### src/rtl/key_step_ctrl.sv
// Step push-button conditioner: sync, debounce, press detect and STEP/RUN pulse generator.
// Optional build macro AUTO_REPEAT_EN adds hold-to-repeat stepping in STEP mode.
module key_step_ctrl #(
  parameter int SYNC_STAGES     = 2,
  parameter int DEBOUNCE_CYCLES = 500000,
  parameter int RUN_DIV         = 25000000,
  parameter int CNT_W           = 25
) (
  input  logic        Clock,
  input  logic        Reset,
  input  logic        KeyN,
  input  logic        RunSel,
  output logic        StepPulse,
  output logic        KeyLevel,
  output logic        Running,
  output logic [15:0] StepCount
);

  localparam logic [CNT_W-1:0] DB_LAST   = CNT_W'(DEBOUNCE_CYCLES - 1);
  localparam logic [CNT_W-1:0] RATE_LAST = CNT_W'(RUN_DIV - 1);

  typedef enum logic [1:0] {
    IDLE       = 2'd0,
    WAIT_REL   = 2'd1,
    RUN_ACTIVE = 2'd2
  } state_t;

  logic [SYNC_STAGES-1:0] key_sync;
  logic [SYNC_STAGES-1:0] run_sync;
  logic                   key_s;
  logic                   run_s;

  logic [CNT_W-1:0]       db_cnt;
  logic                   key_level_p1;
  logic                   level_d_p1;
  logic                   press_p2;

  state_t                 state;
  logic [CNT_W-1:0]       rate_cnt;
  logic                   step_pulse;
  logic                   running;
  logic [15:0]            step_count;

`ifdef AUTO_REPEAT_EN
  localparam int HOLD_CYCLES = DEBOUNCE_CYCLES * 50;
  localparam int HOLD_W      = $clog2(HOLD_CYCLES);
  localparam logic [HOLD_W-1:0] HOLD_LAST = HOLD_W'(HOLD_CYCLES - 1);

  logic [HOLD_W-1:0] hold_cnt;
  logic              repeating;
`endif

  // Synchronizer stage: key is inverted so the chain resets to "released"
  always_ff @(posedge Clock or posedge Reset) begin
    if (Reset) begin
      key_sync <= '0;
      run_sync <= '0;
    end else begin
      key_sync <= {key_sync[SYNC_STAGES-2:0], ~KeyN};
      run_sync <= {run_sync[SYNC_STAGES-2:0], RunSel};
    end
  end

  assign key_s = key_sync[SYNC_STAGES-1];
  assign run_s = run_sync[SYNC_STAGES-1];

  // Debounce stage: level accepted only after DEBOUNCE_CYCLES consecutive disagreements
  always_ff @(posedge Clock or posedge Reset) begin
    if (Reset) begin
      db_cnt       <= '0;
      key_level_p1 <= 1'b0;
    end else if (key_s == key_level_p1) begin
      db_cnt       <= '0;
    end else if (db_cnt == DB_LAST) begin
      db_cnt       <= '0;
      key_level_p1 <= key_s;
    end else begin
      db_cnt       <= db_cnt + 1'b1;
    end
  end

  // Press-edge stage
  always_ff @(posedge Clock or posedge Reset) begin
    if (Reset) begin
      level_d_p1 <= 1'b0;
      press_p2   <= 1'b0;
    end else begin
      level_d_p1 <= key_level_p1;
      press_p2   <= key_level_p1 & ~level_d_p1;
    end
  end

  // Step FSM stage: StepCount bumps on the same edge that raises StepPulse
  always_ff @(posedge Clock or posedge Reset) begin
    if (Reset) begin
      state      <= IDLE;
      rate_cnt   <= '0;
      step_pulse <= 1'b0;
      running    <= 1'b0;
      step_count <= '0;
`ifdef AUTO_REPEAT_EN
      hold_cnt   <= '0;
      repeating  <= 1'b0;
`endif
    end else begin
      step_pulse <= 1'b0;
`ifdef AUTO_REPEAT_EN
      if (state != WAIT_REL) begin
        hold_cnt  <= '0;
        repeating <= 1'b0;
      end
`endif
      case (state)
        IDLE: begin
          if (press_p2) begin
            if (run_s) begin
              state    <= RUN_ACTIVE;
              running  <= 1'b1;
              rate_cnt <= '0;
            end else begin
              state      <= WAIT_REL;
              step_pulse <= 1'b1;
              step_count <= step_count + 16'd1;
            end
          end
        end

        WAIT_REL: begin
          if (!key_level_p1) begin
            state <= IDLE;
`ifdef AUTO_REPEAT_EN
          end else if (!run_s) begin
            if (!repeating) begin
              if (hold_cnt == HOLD_LAST) begin
                repeating <= 1'b1;
                rate_cnt  <= '0;
              end else begin
                hold_cnt  <= hold_cnt + 1'b1;
              end
            end else if (rate_cnt == RATE_LAST) begin
              rate_cnt   <= '0;
              step_pulse <= 1'b1;
              step_count <= step_count + 16'd1;
            end else begin
              rate_cnt   <= rate_cnt + 1'b1;
            end
`endif
          end
        end

        RUN_ACTIVE: begin
          // Mode switch has priority over a stop press, and both suppress a wrap pulse
          if (!run_s) begin
            state   <= IDLE;
            running <= 1'b0;
          end else if (press_p2) begin
            state   <= WAIT_REL;
            running <= 1'b0;
          end else if (rate_cnt == RATE_LAST) begin
            rate_cnt   <= '0;
            step_pulse <= 1'b1;
            step_count <= step_count + 16'd1;
          end else begin
            rate_cnt <= rate_cnt + 1'b1;
          end
        end

        default: begin
          state   <= IDLE;
          running <= 1'b0;
        end
      endcase
    end
  end

  assign StepPulse = step_pulse;
  assign KeyLevel  = key_level_p1;
  assign Running   = running;
  assign StepCount = step_count;

endmodule
### config.mk
export PLATFORM = asap7
export DESIGN_NAME = key_step_ctrl
export DESIGN_NICKNAME = d
export VERILOG_FILES = /design/src/rtl/key_step_ctrl.sv
export SDC_FILE = /design/constraint.sdc
export NUM_CORES = 1
export LEC_CHECK = 0
export ABC_CLOCK_PERIOD_IN_PS = 610
export BUFFER_PORTS_ARGS = -buffer_cell BUFx4_ASAP7_75t_R
export CAP_MARGIN = 10
export CORE_MARGIN = 2
export CORE_UTILIZATION = 40
export CORNER = TC
export CTS_BUF_LIST = BUFx4_ASAP7_75t_R
export DETAILED_ROUTE_END_ITERATION = 8
export PLACE_DENSITY_LB_ADDON = 0.05
export SLEW_MARGIN = 20
export SYNTH_ARGS = -nofsm -noshare
export SYNTH_HDL_FRONTEND = slang
export SYNTH_SLANG_ARGS = --single-unit
### constraint.sdc
# times in ps, capacitances in fF
create_clock -name Clock -period 610 [get_ports Clock]
set_input_delay 30.5 -clock Clock [delete_from_list [all_inputs] [get_ports Clock]]
set_output_delay 30.5 -clock Clock [all_outputs]
set_load 10 [all_outputs]
### asap7_excerpts/config.mk
# Excerpt of asap7/config.mk
# The design's config.mk overrides what is set with ?=.
export DONT_USE_CELLS          = *x1p*_ASAP7* *xp*_ASAP7*
export DONT_USE_CELLS          += SDF* ICG*
export MIN_ROUTING_LAYER       ?= M2
export MIN_CLK_ROUTING_LAYER   ?= M4
export MAX_ROUTING_LAYER       ?= M7
### asap7_excerpts/tech.lef
# Excerpt of asap7/lef/asap7_tech_1x_201209.lef
LAYER M1
  TYPE ROUTING ;
  DIRECTION VERTICAL ;
  PITCH 0.036 ;
  WIDTH 0.018 ;
END M1
LAYER M2
  TYPE ROUTING ;
  DIRECTION HORIZONTAL ;
  WIDTH 0.018 ;
  PITCH 0.045 0.036 ;
END M2
LAYER M3
  TYPE ROUTING ;
  DIRECTION VERTICAL ;
  PITCH 0.036 ;
  WIDTH 0.018 ;
END M3
LAYER M4
  TYPE ROUTING ;
  DIRECTION HORIZONTAL ;
  PITCH 0.048 ;
  WIDTH 0.024 ;
END M4
LAYER M5
  TYPE ROUTING ;
  DIRECTION VERTICAL ;
  PITCH 0.048 ;
  WIDTH 0.024 ;
END M5
LAYER M6
  TYPE ROUTING ;
  DIRECTION HORIZONTAL ;
  PITCH 0.064 ;
  WIDTH 0.032 ;
END M6
LAYER M7
  TYPE ROUTING ;
  DIRECTION VERTICAL ;
  PITCH 0.064 ;
  WIDTH 0.032 ;
  TYPE ROUTING ;
  DIRECTION VERTICAL ;
END M7
# Excerpt of asap7/lef/asap7sc7p5t_28_R_1x_220121a.lef
SITE asap7sc7p5t
  CLASS CORE ;
  SIZE 0.054 BY 0.270 ;
END asap7sc7p5t
### asap7_excerpts/setRC.tcl
# Excerpt of asap7/setRC.tcl
# Resistance in kohm and capacitance in fF, per um of wire. Final timing uses extracted values instead.
set_layer_rc -layer M2 -resistance 4.62311E-02 -capacitance 1.84542E-01
set_layer_rc -layer M3 -resistance 3.63251E-02 -capacitance 1.53955E-01
set_layer_rc -layer M4 -resistance 2.03083E-02 -capacitance 1.89434E-01
set_layer_rc -layer M5 -resistance 1.93005E-02 -capacitance 1.71593E-01
set_layer_rc -layer M6 -resistance 1.18619E-02 -capacitance 1.76146E-01
set_layer_rc -layer M7 -resistance 1.25311E-02 -capacitance 1.47030E-01
set_wire_rc -signal -resistance 3.23151E-02 -capacitance 1.73323E-01
set_wire_rc -clock -resistance 5.13971E-02 -capacitance 1.44549E-01
### asap7_excerpts/cells.lib
/* An excerpt, not the whole library; the values are those that the flow read. Cells: for some kinds
   of gate, the type with the most total area after synthesis (run 1). Some cells of the worst setup
   path after synthesis (run 1) are included. Delay tables are given for some arcs of that path.
   Further tables are examples, with their first few index points only. All files have the units and
   conditions of the first. Everything else is left out. */
/* asap7/lib/NLDM/asap7sc7p5t_INVBUF_RVT_TT_nldm_220122.lib.gz */
library (asap7sc7p5t_INVBUF_RVT_TT_nldm_211120) {
  delay_model : table_lookup;
  capacitive_load_unit (1,ff);
  leakage_power_unit : "1pW";
  time_unit : "1ps";
  voltage_unit : "1V";
  input_threshold_pct_fall : 50;
  input_threshold_pct_rise : 50;
  nom_temperature : 25;
  nom_voltage : 0.7;
  output_threshold_pct_fall : 50;
  output_threshold_pct_rise : 50;
  slew_lower_threshold_pct_fall : 10;
  slew_lower_threshold_pct_rise : 10;
  slew_upper_threshold_pct_fall : 90;
  slew_upper_threshold_pct_rise : 90;
  operating_conditions (PVT_0P7V_25C) {
    process : 1;
    temperature : 25;
    voltage : 0.7;
  }
  lu_table_template (delay_template_7x7_x1) {
    variable_1 : input_net_transition;
    variable_2 : total_output_net_capacitance;
  }
  cell (BUFx3_ASAP7_75t_R) {
    area : 0.08748;
    pin (Y) {
      direction : output;
      function : "A";
      timing () {
        related_pin : "A";
        timing_sense : positive_unate;
        timing_type : combinational;
        cell_fall (delay_template_7x7_x1) {
          index_1 ("5, 10, 20, 40, 80, 160, 320");
          index_2 ("1.44, 2.88, 5.76, 11.52, 23.04, 46.08, 92.16");
          values ( \
            "16.6395, 18.8667, 22.6254, 29.2754, 41.9648, 67.0208, 116.975", \
            "18.3329, 20.5664, 24.3236, 30.9962, 43.6936, 68.7655, 118.733", \
            "22.0225, 24.2364, 27.9728, 34.4761, 47.1618, 72.2073, 122.171", \
            "28.2286, 30.5576, 34.4179, 41.1153, 53.6814, 78.6843, 128.637", \
            "36.802, 39.3076, 43.3931, 50.3196, 63.009, 88.0221, 137.98", \
            "48.5232, 51.374, 55.7983, 62.9923, 75.8811, 100.929, 150.946", \
            "64.3952, 67.6884, 72.6856, 80.5673, 93.6845, 118.575, 168.232" \
          );
        }
      }
    }
    pin (A) {
      direction : input;
      capacitance : 0.62959;
    }
  }
}
/* asap7/lib/NLDM/asap7sc7p5t_OA_RVT_TT_nldm_211120.lib.gz */
library (asap7sc7p5t_OA_RVT_TT_nldm_211120) {
  cell (OAI21x1_ASAP7_75t_R) {
    area : 0.11664;
    leakage_power () {
      value : 140.085;
    }
    pin (Y) {
      direction : output;
      function : "(!A1 * !A2) + (!B)";
    }
    pin (A1) {
      direction : input;
      capacitance : 1.1124;
    }
    pin (A2) {
      direction : input;
      capacitance : 0.952497;
    }
    pin (B) {
      direction : input;
      capacitance : 1.25069;
    }
  }
}
/* asap7/lib/NLDM/asap7sc7p5t_SEQ_RVT_TT_nldm_220123.lib */
library (asap7sc7p5t_SEQ_RVT_TT_nldm_220123) {
  power_lut_template (passive_power_template_7x1) {
    variable_1 : input_transition_time;
  }
  cell (DFFASRHQNx1_ASAP7_75t_R) {
    area : 0.37908;
    leakage_power () {
      value : 288.555;
    }
    pin (QN) {
      direction : output;
      function : "IQN";
    }
    pin (CLK) {
      direction : input;
      capacitance : 0.462899;
      internal_power () {
        when : "(!D * !RESETN * !SETN * !QN)";
        rise_power (passive_power_template_7x1) {
          index_1 ("5, 10");
          values ( \
            "0.267014, 0.264108" \
          );
        }
      }
    }
    pin (D) {
      direction : input;
      capacitance : 0.561679;
    }
    pin (RESETN) {
      direction : input;
      capacitance : 0.73979;
    }
    pin (SETN) {
      direction : input;
      capacitance : 1.07945;
    }
    ff (IQN,IQNN) {
      clear : "!SETN";
      clocked_on : "CLK";
      next_state : "!D";
      preset : "!RESETN";
    }
  }
}
/* asap7/lib/NLDM/asap7sc7p5t_SIMPLE_RVT_TT_nldm_211120.lib.gz */
library (asap7sc7p5t_SIMPLE_RVT_TT_nldm_211120) {
  lu_table_template (delay_template_7x7_x1) {
    variable_1 : input_net_transition;
    variable_2 : total_output_net_capacitance;
  }
  cell (AND2x4_ASAP7_75t_R) {
    area : 0.1458;
    pin (Y) {
      direction : output;
      function : "(A * B)";
      timing () {
        related_pin : "B";
        timing_sense : positive_unate;
        timing_type : combinational;
        cell_rise (delay_template_7x7_x1) {
          index_1 ("5, 10, 20, 40, 80, 160, 320");
          index_2 ("2.88, 5.76, 11.52, 23.04, 46.08, 92.16, 184.32");
          values ( \
            "18.6756, 22.2682, 28.5449, 40.2857, 63.2685, 109.031, 200.424", \
            "20.1789, 23.7591, 30.0405, 41.7883, 64.7817, 110.548, 201.936", \
            "23.3771, 26.9482, 33.2286, 44.9868, 67.9941, 113.772, 205.17", \
            "28.2726, 31.9331, 38.3142, 50.109, 73.11, 118.879, 210.289", \
            "34.775, 38.4717, 44.768, 56.6828, 79.77, 125.643, 216.998", \
            "43.2358, 47.1337, 53.5716, 65.3114, 88.4222, 134.665, 225.958", \
            "53.4335, 57.8262, 64.5998, 76.3532, 99.2799, 145.099, 236.736" \
          );
        }
      }
    }
    pin (A) {
      direction : input;
      capacitance : 1.02282;
    }
    pin (B) {
      direction : input;
      capacitance : 0.986417;
    }
  }
  cell (AND3x1_ASAP7_75t_R) {
    area : 0.08748;
    leakage_power () {
      value : 100.76;
    }
    pin (Y) {
      direction : output;
      function : "(A * B * C)";
    }
    pin (A) {
      direction : input;
      capacitance : 0.589755;
    }
    pin (B) {
      direction : input;
      capacitance : 0.553015;
    }
    pin (C) {
      direction : input;
      capacitance : 0.55229;
    }
  }
  cell (OR3x1_ASAP7_75t_R) {
    area : 0.08748;
    leakage_power () {
      value : 98.7865;
    }
    pin (Y) {
      direction : output;
      function : "(A) + (B) + (C)";
    }
    pin (A) {
      direction : input;
      capacitance : 0.591509;
    }
    pin (B) {
      direction : input;
      capacitance : 0.553062;
    }
    pin (C) {
      direction : input;
      capacitance : 0.553348;
    }
  }
  cell (OR5x1_ASAP7_75t_R) {
    area : 0.11664;
    pin (Y) {
      direction : output;
      function : "(A) + (B) + (C) + (D) + (E)";
      timing () {
        related_pin : "E";
        timing_sense : positive_unate;
        timing_type : combinational;
        cell_fall (delay_template_7x7_x1) {
          index_1 ("5, 10, 20, 40, 80, 160, 320");
          index_2 ("0.72, 1.44, 2.88, 5.76, 11.52, 23.04, 46.08");
          values ( \
            "45.4282, 49.9858, 57.2298, 69.0952, 89.6148, 127.793, 202.651", \
            "46.5301, 51.051, 58.3369, 70.1981, 90.7104, 128.885, 203.747", \
            "48.4148, 52.9409, 60.2208, 72.0801, 92.6114, 130.787, 205.631", \
            "51.6454, 56.1852, 63.4548, 75.3126, 95.836, 134.026, 208.878", \
            "56.4926, 61.1164, 68.4875, 80.4544, 101.062, 139.182, 214.048", \
            "62.7173, 67.5539, 75.1443, 87.3886, 108.389, 146.953, 221.826", \
            "71.0968, 76.2651, 84.3625, 97.1768, 118.579, 157.382, 232.573" \
          );
        }
      }
    }
    pin (A) {
      direction : input;
      capacitance : 0.516661;
    }
    pin (B) {
      direction : input;
      capacitance : 0.469667;
    }
    pin (C) {
      direction : input;
      capacitance : 0.468006;
    }
    pin (D) {
      direction : input;
      capacitance : 0.468636;
    }
    pin (E) {
      direction : input;
      capacitance : 0.505944;
    }
  }
  cell (XNOR2x2_ASAP7_75t_R) {
    area : 0.16038;
    leakage_power () {
      value : 236.537;
    }
    pin (Y) {
      direction : output;
      function : "(A * B) + (!A * !B)";
    }
    pin (A) {
      direction : input;
      capacitance : 0.972655;
    }
    pin (B) {
      direction : input;
      capacitance : 0.940348;
    }
  }
}
# ---- Use of the excerpt's cells after synthesis (run 1)
# lib_cell count total_area_um2
set synth_cell_usage {}
lappend synth_cell_usage {DFFASRHQNx1 77 29.189}
lappend synth_cell_usage {AND3x1 34 2.974}
lappend synth_cell_usage {XNOR2x2 17 2.726}
lappend synth_cell_usage {OAI21x1 22 2.566}
lappend synth_cell_usage {OR3x1 22 1.925}
lappend synth_cell_usage {OR5x1 6 0.700}
lappend synth_cell_usage {BUFx3 3 0.262}
lappend synth_cell_usage {AND2x4 1 0.146}
lappend synth_cell_usage {{types not in the excerpt (22)} 174 15.805}
lappend synth_cell_usage {total 356 56.293}

# ---- Worst setup path after synthesis (run 1), arc by arc
# Ideal clock, no wire load.
dict set report synth_path_start {
  path_kind {register to register}
  launch_clock_arrival_ps 0.0
}
# lib_cell pins edges input_transition_ps fanout load_fF cell_delay_ps out_arrival_ps
set synth_path_arcs {}
lappend synth_path_arcs {DFFASRHQNx1 {CLK -> QN} {rise -> fall} 0.0 5 3.59 68.8 68.8}
lappend synth_path_arcs {OR5x1 {A -> Y} {fall -> fall} 42.7 6 3.78 61.1 129.9}
lappend synth_path_arcs {OR5x1 {E -> Y} {fall -> fall} 37.4 1 0.63 50.7 180.5}
lappend synth_path_arcs {BUFx3 {A -> Y} {fall -> fall} 15.6 8 5.19 25.6 206.2}
lappend synth_path_arcs {OR3x2 {B -> Y} {fall -> fall} 16.3 5 3.66 42.9 249.0}
lappend synth_path_arcs {OR3x1 {C -> Y} {fall -> fall} 22.2 2 1.50 35.4 284.4}
lappend synth_path_arcs {XOR2x2 {B -> Y} {fall -> rise} 17.6 1 0.99 35.7 320.1}
lappend synth_path_arcs {AND2x4 {B -> Y} {rise -> rise} 10.8 1 0.56 17.6 337.7}
dict set report synth_capture {
  arrival_ps 337.7
  t_required_ps 591.5
  setup_slack_ps 253.8
}

==> impl_metrics.json, run 1 <==
{
  "grt_max_degree": 54,
  "firstDrtPassIters": 3,
  "relSlewSlack_pct": 61.6,
  "cts.sinks": 77,
  "synth_xor_area_share_pct": 9.71,
  "hold_violations": 0,
  "synthCells": 356,
  "synth_seq_area_share_pct": 51.9,
  "path_clk_slew_ps": 24,
  "hpwl_um": 668,
  "antenna_left": 0,
  "powerDensity_nw_per_um2": 2730,
  "htreeDepth": 3,
  "whs_path_depth": 4,
  "power_uw": 180,
  "die_x_um": 15.9,
  "hold_ws_ps": 6.46,
  "peakVddDrop_mv": 1.03,
  "fin_util_pct": 48.2,
  "synth_area_per_cell_um2": 0.158,
  "die_area_um2": 252,
  "grt_pass1_wl_mm": 1.57,
  "yosys.area.top_type": "DFFASRHQNx1",
  "drt-wirelength-per-cell_um": 1.73,
  "clock_latency_ps": 64,
  "finalClockSkew_ps": 4.35,
  "row_count": 43,
  "status": "complete, no violations",
  "worstPathMaxFanout": 19,
  "syn_to_final_growth_pct": 16.9,
  "worstMarginPinSlew_ps": 123,
  "final_nets": 465,
  "grtUsageTotal_pct": 4.83,
  "clk_path_buf_depth": 2,
  "fillers": 720,
  "diodes": 0,
  "tns_ps": 0,
  "gp_congestion": 0.506,
  "period_minus_slack_ps": 416,
  "synth_comb_area_leader": "simple AND/OR/NAND/NOR gates",
  "grt_pass1_vias": 3205,
  "syn_area_um2": 56.3,
  "rr_worst_depth": 6,
  "arrival_ps": 462,
  "start_kind": "register",
  "drv_slew": 0,
  "final_cell_area_um2": 65.8,
  "io_buffers": 22,
  "die_h_um": 15.9,
  "place_area_um2": 63.5,
  "drv_cap": 0,
  "cts_buffers": 9,
  "grt.overflow.total": 0,
  "synth-seq-cells": 77,
  "route.vias.total": 3563,
  "io_pins": 23,
  "setup_viol": 0,
  "drive_gt1_share_pct": 28.8,
  "cts-root-buf": "BUFx4",
  "synthTopCellsByArea": "DFFASRHQNx1, AND3x1, XNOR2x2, OAI21x1, XOR2x2",
  "synth_adder_area_share_pct": 0,
  "synth_top_area_share_pct": 51.9,
  "cts_tree": "built",
  "required_ps": 656,
  "start_util_pct": 41.2,
  "drcViolationCount": 0,
  "vias_per_cell": 6.45,
  "synth_simple_gate_area_share_pct": 23.8,
  "endpoint_kind": "register",
  "p_leak_nw": 48.8,
  "rsz0062_at_grt": "false",
  "ys_warn_count": 1,
  "synth-compound-area-share_pct": 9.82,
  "routed_wirelength_um": 956,
  "drt-initial-drc-count": 122,
  "hold_class": "input pin to register",
  "criticalPathCategory": "register to register",
  "fin_crit_sh_pct": 68.2,
  "coreArea_um2": 137,
  "fmax_ghz": 2.40,
  "synth_cell_types": 30
}
## synth_stat cells
library cell and number:
DFFASRHQNx1 77, OA211x2 12, NAND2x1 17, INVx1 39, NOR2x1 5, OAI22x1 1
TIEHIx1 1, OR2x2 9, XOR2x2 16, AND4x1 7, OR2x6 1, AND5x1 4
AND2x4 1, AND3x2 1, OA21x2 9, AO32x1 1, BUFx2 10, OR4x1 15
OR3x2 1, NOR3x1 1, OAI21x1 22, OR3x1 22, AOI21x1 1, XNOR2x1 1
OR5x1 6, AND2x2 19, AO21x1 3, AND3x1 34, XNOR2x2 17, BUFx3 3
## layout make-up
class | count | area [µm²] | share of cell area, %
flip-flops and latches | 77 | 29.2 | 44.4
multi-input cells | 226 | 24.4 | 37.0
tie cells | 77 | 3.37 | 5.12
repair buffers | 31 | 3.27 | 4.96
well taps | 86 | 2.51 | 3.81
inverters | 39 | 1.72 | 2.61
clock buffers | 10 | 1.02 | 1.55
clock inverters | 6 | 0.379 | 0.576
## placed cells by master (no fill, tap or decap), types with 5 or more instances in the layout
master	count
AND3x1	34
OR5x1	6
XOR2x2	16
OA21x2	9
OR2x2	9
NAND2x1	17
INVx2	5
NOR2x1	5
INVx1	38
TIEHIx1	77
BUFx4	32
AND2x2	19
OA211x2	12
OAI21x1	22
DFFASRHQNx1	77
XNOR2x2	17
OR4x1	15
BUFx2	6
OR3x1	22
AND4x1	7
## layer usage
| metal | track usage, % | share of wire [%] | vias up | routed length [µm] |
|---|---|---|---|---|
| M7 | 0 | 0 | - | 0 |
| M2 | 11.9 | 46 | 2089 | 436 |
| M3 | 8.72 | 47 | 106 | 451 |
| M1 | - | - | 1346 | - |
| M6 | 0 | 0 | 0 | 0 |
| M5 | 1.80 | 2.2 | 0 | 21 |
| M4 | 1.36 | 4.8 | 22 | 46 |
## where the power goes
group | switching (mW) | internal (mW)
Sequential | 0.000940 | 0.0832
Clock | 0.0516 | 0.0324
Combinational | 0.00823 | 0.00332
## kinds of logic after synthesis
group | count (synthesis)
compound gates | 49
other cells | 1
flops | 77
xor+xnor | 34
simple gates | 143
buf+inv | 52
## state kept, by name, summed over array words and instances (netlist names)
name        count
level_d_p1      1
KeyLevel        1
key_sync        2
state           2
rate_cnt       25
run_sync        2
StepPulse       1
StepCount      16
db_cnt         25
Running         1
press_p2        1
## worst max-delay path, stage by stage, from the launching register on
cell         delay (ps)
DFFASRHQNx1         112
INVx1                40
OR3x1                52
OR3x1                59
OR4x1                68
XOR2x2               44
AND2x2               19
## through the flow
stage,setup slack [ps],std cells
floorplan,254,432
detailed placement,199,528
global placement,204,528
CTS,193,548
finish,194,552
global route,179,552
## worst paths after layout
kind | end | startpoint | slack (ps)
max | rate_cnt[14] | state[0] | 194
min | key_sync[0] | KeyN | 6
max reg2reg | rate_cnt[14] | state[0] | 194
min reg2reg | run_sync[1] | run_sync[0] | 49
max in group asynchronous | StepCount[10] | Reset | 469
min in group asynchronous | db_cnt[3] | Reset | 18
## repair_timing
item,in CTS,in global routing
hold buffers,4,2
setup buffers,0,0
hold endpoints to repair,2,16
resized for setup,0,0
Power figures use the tool's default switching activity.
==> run 2: changes to the inputs <==
--- a/config.mk
+++ b/config.mk
@@ -5,7 +5,7 @@
 export SDC_FILE = /design/constraint.sdc
 export NUM_CORES = 1
 export LEC_CHECK = 0
-export ABC_CLOCK_PERIOD_IN_PS = 610
+export ABC_CLOCK_PERIOD_IN_PS = 425
 export BUFFER_PORTS_ARGS = -buffer_cell BUFx4_ASAP7_75t_R
 export CAP_MARGIN = 10
 export CORE_MARGIN = 2
==> constraint.sdc (replaced) <==
# times in ps, capacitances in fF
create_clock -name Clock -period 425 [get_ports Clock]
set_input_delay 21.25 -clock Clock [delete_from_list [all_inputs] [get_ports Clock]]
set_output_delay 21.25 -clock Clock [all_outputs]
set_load 10 [all_outputs]
==> run 2 against run 1 <==
Utilization shrank 0.14 points. Register-to-register slack lost 150 ps. Combinational power grew 33%. Largest power group unchanged.
==> impl_metrics.json, run 2 (synthesized netlist as in run 1, its figures left out) <==
{
  "status": "complete, no violations",
  "route.m4.wl_um": 56,
  "drv_cap": 0,
  "place_area_um2": 63.8,
  "crit_top_cell": "OR5x1",
  "cts_setup_buffers": 0,
  "io_pins": 23,
  "worstMarginPinSlew_ps": 201,
  "worstPathMaxFanout": 8,
  "cp.buffers_inverters": 0,
  "htreeDepth": 3,
  "path_clk_slew_ps": 24,
  "row_count": 43,
  "die_h_um": 15.9,
  "final_nets": 467,
  "arrival_ps": 426,
  "grt.overflow.total": 0,
  "grt_max_degree": 45,
  "peakVddDrop_mv": 1.67,
  "grt_pass1_vias": 3279,
  "period_minus_slack_ps": 379,
  "drv_slew": 0,
  "grt_pass1_wl_mm": 1.62,
  "hpwl_um": 690,
  "cts-root-buf": "BUFx4",
  "critPathSlowestCell": "OR5x1",
  "rsz0062_at_grt": "false",
  "tns_ps": 0,
  "drcViolationCount": 0,
  "final_cell_area_um2": 65.6,
  "die_x_um": 15.9,
  "criticalPathCategory": "register to register",
  "cts_hold_buf": 6,
  "hold_violations": 0,
  "syn_to_final_growth_pct": 16.6,
  "relSlewSlack_pct": 37.3,
  "coreArea_um2": 137,
  "m3_length_um": 497,
  "firstDrtPassIters": 3,
  "required_ps": 472,
  "clk_path_buf_depth": 2,
  "cts.sinks": 77,
  "drt-initial-drc-count": 82,
  "start_kind": "register",
  "fin_crit_sh_pct": 89.2,
  "cts_tree": "built",
  "io_buffers": 22,
  "p_leak_nw": 48.8,
  "fmax_ghz": 2.64,
  "drive_gt1_share_pct": 28.9,
  "route.vias.total": 3536,
  "cp_top_family": "simple AND/OR/NAND/NOR gates",
  "die_area_um2": 252,
  "antenna_left": 0,
  "post_cts_resized": 0,
  "endpoint_kind": "register",
  "drt-wirelength-per-cell_um": 1.77,
  "finalClockSkew_ps": 4.84,
  "power_uw": 257,
  "wl_m2_um": 411,
  "clock_latency_ps": 64,
  "grtUsageTotal_pct": 4.99,
  "setup_viol": 0,
  "fin_util_pct": 48.0,
  "cts_buffers": 9,
  "vias_per_cell": 6.39,
  "gp_congestion": 0.523,
  "cp_cell_sequence": "OR5x1, OR5x1, OR3x2, OR3x1, XOR2x2, AND2x4",
  "diodes": 0,
  "critical_path.max_stage_delay_ps": 76,
  "start_util_pct": 41.2,
  "routed_wirelength_um": 979,
  "powerDensity_nw_per_um2": 3910,
  "hold_class": "input pin to asynchronous set/reset pin",
  "most-common-layout-cells": "DFFASRHQNx1, TIEHIx1, INVx1"
}
==> run 2: changes by cell type in the layout (fill, tap and decap cells not counted) <==
| cell | before | now |
|---|---|---|
| BUFx3 | 1 | 5 |
| INVx3 | 2 | 0 |
| BUFx12 | 1 | 0 |
| BUFx12f | 1 | 0 |
| BUFx4 | 32 | 33 |
==> run 2: power breakdown <==
group | switching, mW | internal [mW] | leakage [nW]
clock | 0.0717 | 0.0487 | 1.52
combinational | 0.0116 | 0.00373 | 36.3
sequential | 0.00130 | 0.119 | 11.0
total | 0.0846 | 0.172 | 48.8
==> run 2: layout make-up <==
class / count / area (µm²)
multi-input combinational: 226 / 24.4
timing repair buffer: 33 / 3.12
inverter: 39 / 1.72
clock inverter: 4 / 0.233
clock buffer: 11 / 1.12
sequential: 77 / 29.2
fill: 746 / 71.0
tap: 86 / 2.51
tie: 77 / 3.37
==> run 2: path summary, 6_finish.rpt <==
path | start | endpoint | slack [ps] | cells after the start
worst max-delay path | db_cnt[1] | db_cnt[24] | 46 | 6
worst min-delay path | Reset | db_cnt[15] | 4 | 2
worst max register to register | db_cnt[1] | db_cnt[24] | 46 | 6
worst min register to register | key_sync[0] | key_sync[1] | 44 | 1
max in group asynchronous | Reset | rate_cnt[24] | 300 | 3
min in group Clock | KeyN | key_sync[0] | 14 | 5
==> run 2: metrics by stage <==
| step | instances | hold slack [ps] | worst slack, ps |
|---|---|---|---|
| 2_1_floorplan | 432 | 10.9 | 68.8 |
| 3_3_place_gp | 532 | 33.9 | 53.2 |
| 5_1_grt | 553 | 7.82 | 36.5 |
| 6_report | 553 | 4.17 | 45.7 |
| 3_5_place_dp | 532 | 34.2 | 48.7 |
| 4_1_cts | 553 | 7.75 | 45.3 |
==> run 2: metal layers <==
metal | vias up | track usage [%] | share of wire [%]
M4 | 21 | 2.19 | 5.7
M5 | 0 | 1.18 | 1.3
M1 | 1349 | - | -
M3 | 107 | 9.82 | 51
M2 | 2059 | 11.2 | 42
M7 | - | 0 | 0
M6 | 0 | 0 | 0
==> run 3: changes to the inputs <==
--- a/config.mk
+++ b/config.mk
@@ -7,13 +7,13 @@
 export LEC_CHECK = 0
 export ABC_CLOCK_PERIOD_IN_PS = 425
 export BUFFER_PORTS_ARGS = -buffer_cell BUFx4_ASAP7_75t_R
-export CAP_MARGIN = 10
 export CORE_MARGIN = 2
 export CORE_UTILIZATION = 40
 export CORNER = TC
 export CTS_BUF_LIST = BUFx4_ASAP7_75t_R
 export DETAILED_ROUTE_END_ITERATION = 8
 export PLACE_DENSITY_LB_ADDON = 0.05
+export SETUP_SLACK_MARGIN = 50.0
 export SLEW_MARGIN = 20
 export SYNTH_ARGS = -nofsm -noshare
 export SYNTH_HDL_FRONTEND = slang
==> run 3 against run 2 <==
Clock skew about the same. Largest cell class unchanged. Global-route usage about the same. Via count down 0.76%. Critical endpoint unchanged. Design area up 0.38%. Non-clock buffer count up 1. Critical path depth unchanged. Final cell count up 0.18%. Worst setup slack better by 16 ps. Clock-buffer cell count unchanged.
==> impl_metrics.json, run 3 (synthesized netlist as in run 1, its figures left out) <==
{
  "io_pins": 23,
  "power_uw": 257,
  "htreeDepth": 3,
  "grtUsageTotal_pct": 5.02,
  "syn_to_final_growth_pct": 17.0,
  "drv_cap": 0,
  "r2r_setup_slack_ps": 62,
  "grt_max_degree": 45,
  "final_nets": 468,
  "drt-initial-drc-count": 74,
  "drive_gt1_share_pct": 29.7,
  "start_kind": "register",
  "critical_path.max_stage_delay_ps": 75,
  "drt-wirelength-per-cell_um": 1.77,
  "vias_per_cell": 6.33,
  "hold_ws_ps": 3.91,
  "die_x_um": 15.9,
  "p_leak_nw": 49.1,
  "fin_crit_sh_pct": 85.5,
  "cts_buffers": 9,
  "cp_cell_sequence": "OR5x1, OR5x2, OR3x2, OR3x1, XOR2x2, AND2x4",
  "final_cell_area_um2": 65.9,
  "hold_violations": 0,
  "route.m4.wl_um": 58,
  "worstMarginPinSlew_ps": 200,
  "gp_congestion": 0.523,
  "diodes": 0,
  "cts.sinks": 77,
  "firstDrtPassIters": 3,
  "place_area_um2": 63.8,
  "grt_pass1_vias": 3285,
  "grt.overflow.total": 0,
  "rr_worst_depth": 6,
  "setup_viol": 0,
  "tns_ps": 0,
  "status": "complete, no violations",
  "powerDensity_nw_per_um2": 3900,
  "start_util_pct": 41.2,
  "die_area_um2": 252,
  "most-common-layout-cells": "DFFASRHQNx1, TIEHIx1, INVx1",
  "clock_latency_ps": 65,
  "period_minus_slack_ps": 363,
  "route.vias.total": 3509,
  "r2r-end": "db_cnt[24]",
  "coreArea_um2": 137,
  "wl_m2_um": 411,
  "endpoint_kind": "register",
  "worstPathMaxFanout": 8,
  "clk_path_buf_depth": 2,
  "grt_pass1_wl_mm": 1.63,
  "drv_slew": 0,
  "cts-root-buf": "BUFx4",
  "required_ps": 472,
  "antenna_left": 0,
  "path_clk_slew_ps": 23,
  "drcViolationCount": 0,
  "hpwl_um": 690,
  "routed_wirelength_um": 979,
  "cts_tree": "built",
  "arrival_ps": 410,
  "io_buffers": 22,
  "row_count": 43,
  "fillers": 741,
  "fmax_ghz": 2.75,
  "r2r-start": "db_cnt[1]",
  "criticalPathCategory": "register to register",
  "relSlewSlack_pct": 37.5,
  "hold_class": "input pin to asynchronous set/reset pin",
  "die_h_um": 15.9,
  "rsz0062_at_grt": "false",
  "peakVddDrop_mv": 1.65,
  "critPathSlowestCell": "DFFASRHQNx1",
  "finalClockSkew_ps": 4.80,
  "fin_util_pct": 48.2,
  "m3_length_um": 495
}
## run 3: cell count changes in the layout (fill, tap and decap cells not counted), sizes merged
cell  change
BUF       +1
## run 3: power breakdown
group | total [mW] | leakage, nW | internal, mW | switching [mW]
combinational | 0.0154 | 36.6 | 0.00373 | 0.0116
sequential | 0.121 | 11.0 | 0.119 | 0.00132
clock | 0.120 | 1.52 | 0.0487 | 0.0718
## run 3: how the worst max path moves through the flow
stage / slack (ps) / end / start
after floorplan: 69 / db_cnt[24] / db_cnt[0]
after global placement: 53 / db_cnt[24] / db_cnt[0]
after detailed placement: 49 / db_cnt[24] / db_cnt[0]
after CTS: 59 / rate_cnt[14] / rate_cnt[2]
after global routing: 54 / db_cnt[24] / db_cnt[1]
final: 62 / db_cnt[24] / db_cnt[1]
## run 3: layer usage
metal / part of all wire, % / global-route usage [%]
M4: 5.9 / 2.19
M2: 42 / 11.3
M6: 0 / 0
M5: 1.4 / 1.18
M7: 0 / 0
M3: 51 / 9.85
## run 3: repair_timing
item,in CTS,in global routing
gates cloned,0,0
hold buffers,6,0
endpoints found under the setup margin,1,8
setup buffers,1,0
pin swaps,1,0
resized for setup,1,2
endpoints found under the hold margin,2,0
## run 3: stage by stage
stage	cells	setup slack, ps
floorplan	432	68.8
global placement	532	53.2
detailed placement	532	48.7
CTS	554	58.7
global route	554	53.6
finish	554	61.8
## run 3: final cells by class
class | count | area (µm²) | area share, %
timing repair buffer | 34 | 3.21 | 4.87
clock inverter | 4 | 0.233 | 0.354
multi-input combinational | 226 | 24.5 | 37.2
inverter | 39 | 1.72 | 2.61
tap | 86 | 2.51 | 3.81
tie | 77 | 3.37 | 5.11
clock buffer | 11 | 1.12 | 1.70
sequential | 77 | 29.2 | 44.3
## run 3: critical path, delay by kind of cell (launching register included)
| kind | cells | cell delay [ps] |
|---|---|---|
| simple gates | 5 | 233 |
| flops | 1 | 74 |
| xor+xnor | 1 | 36 |
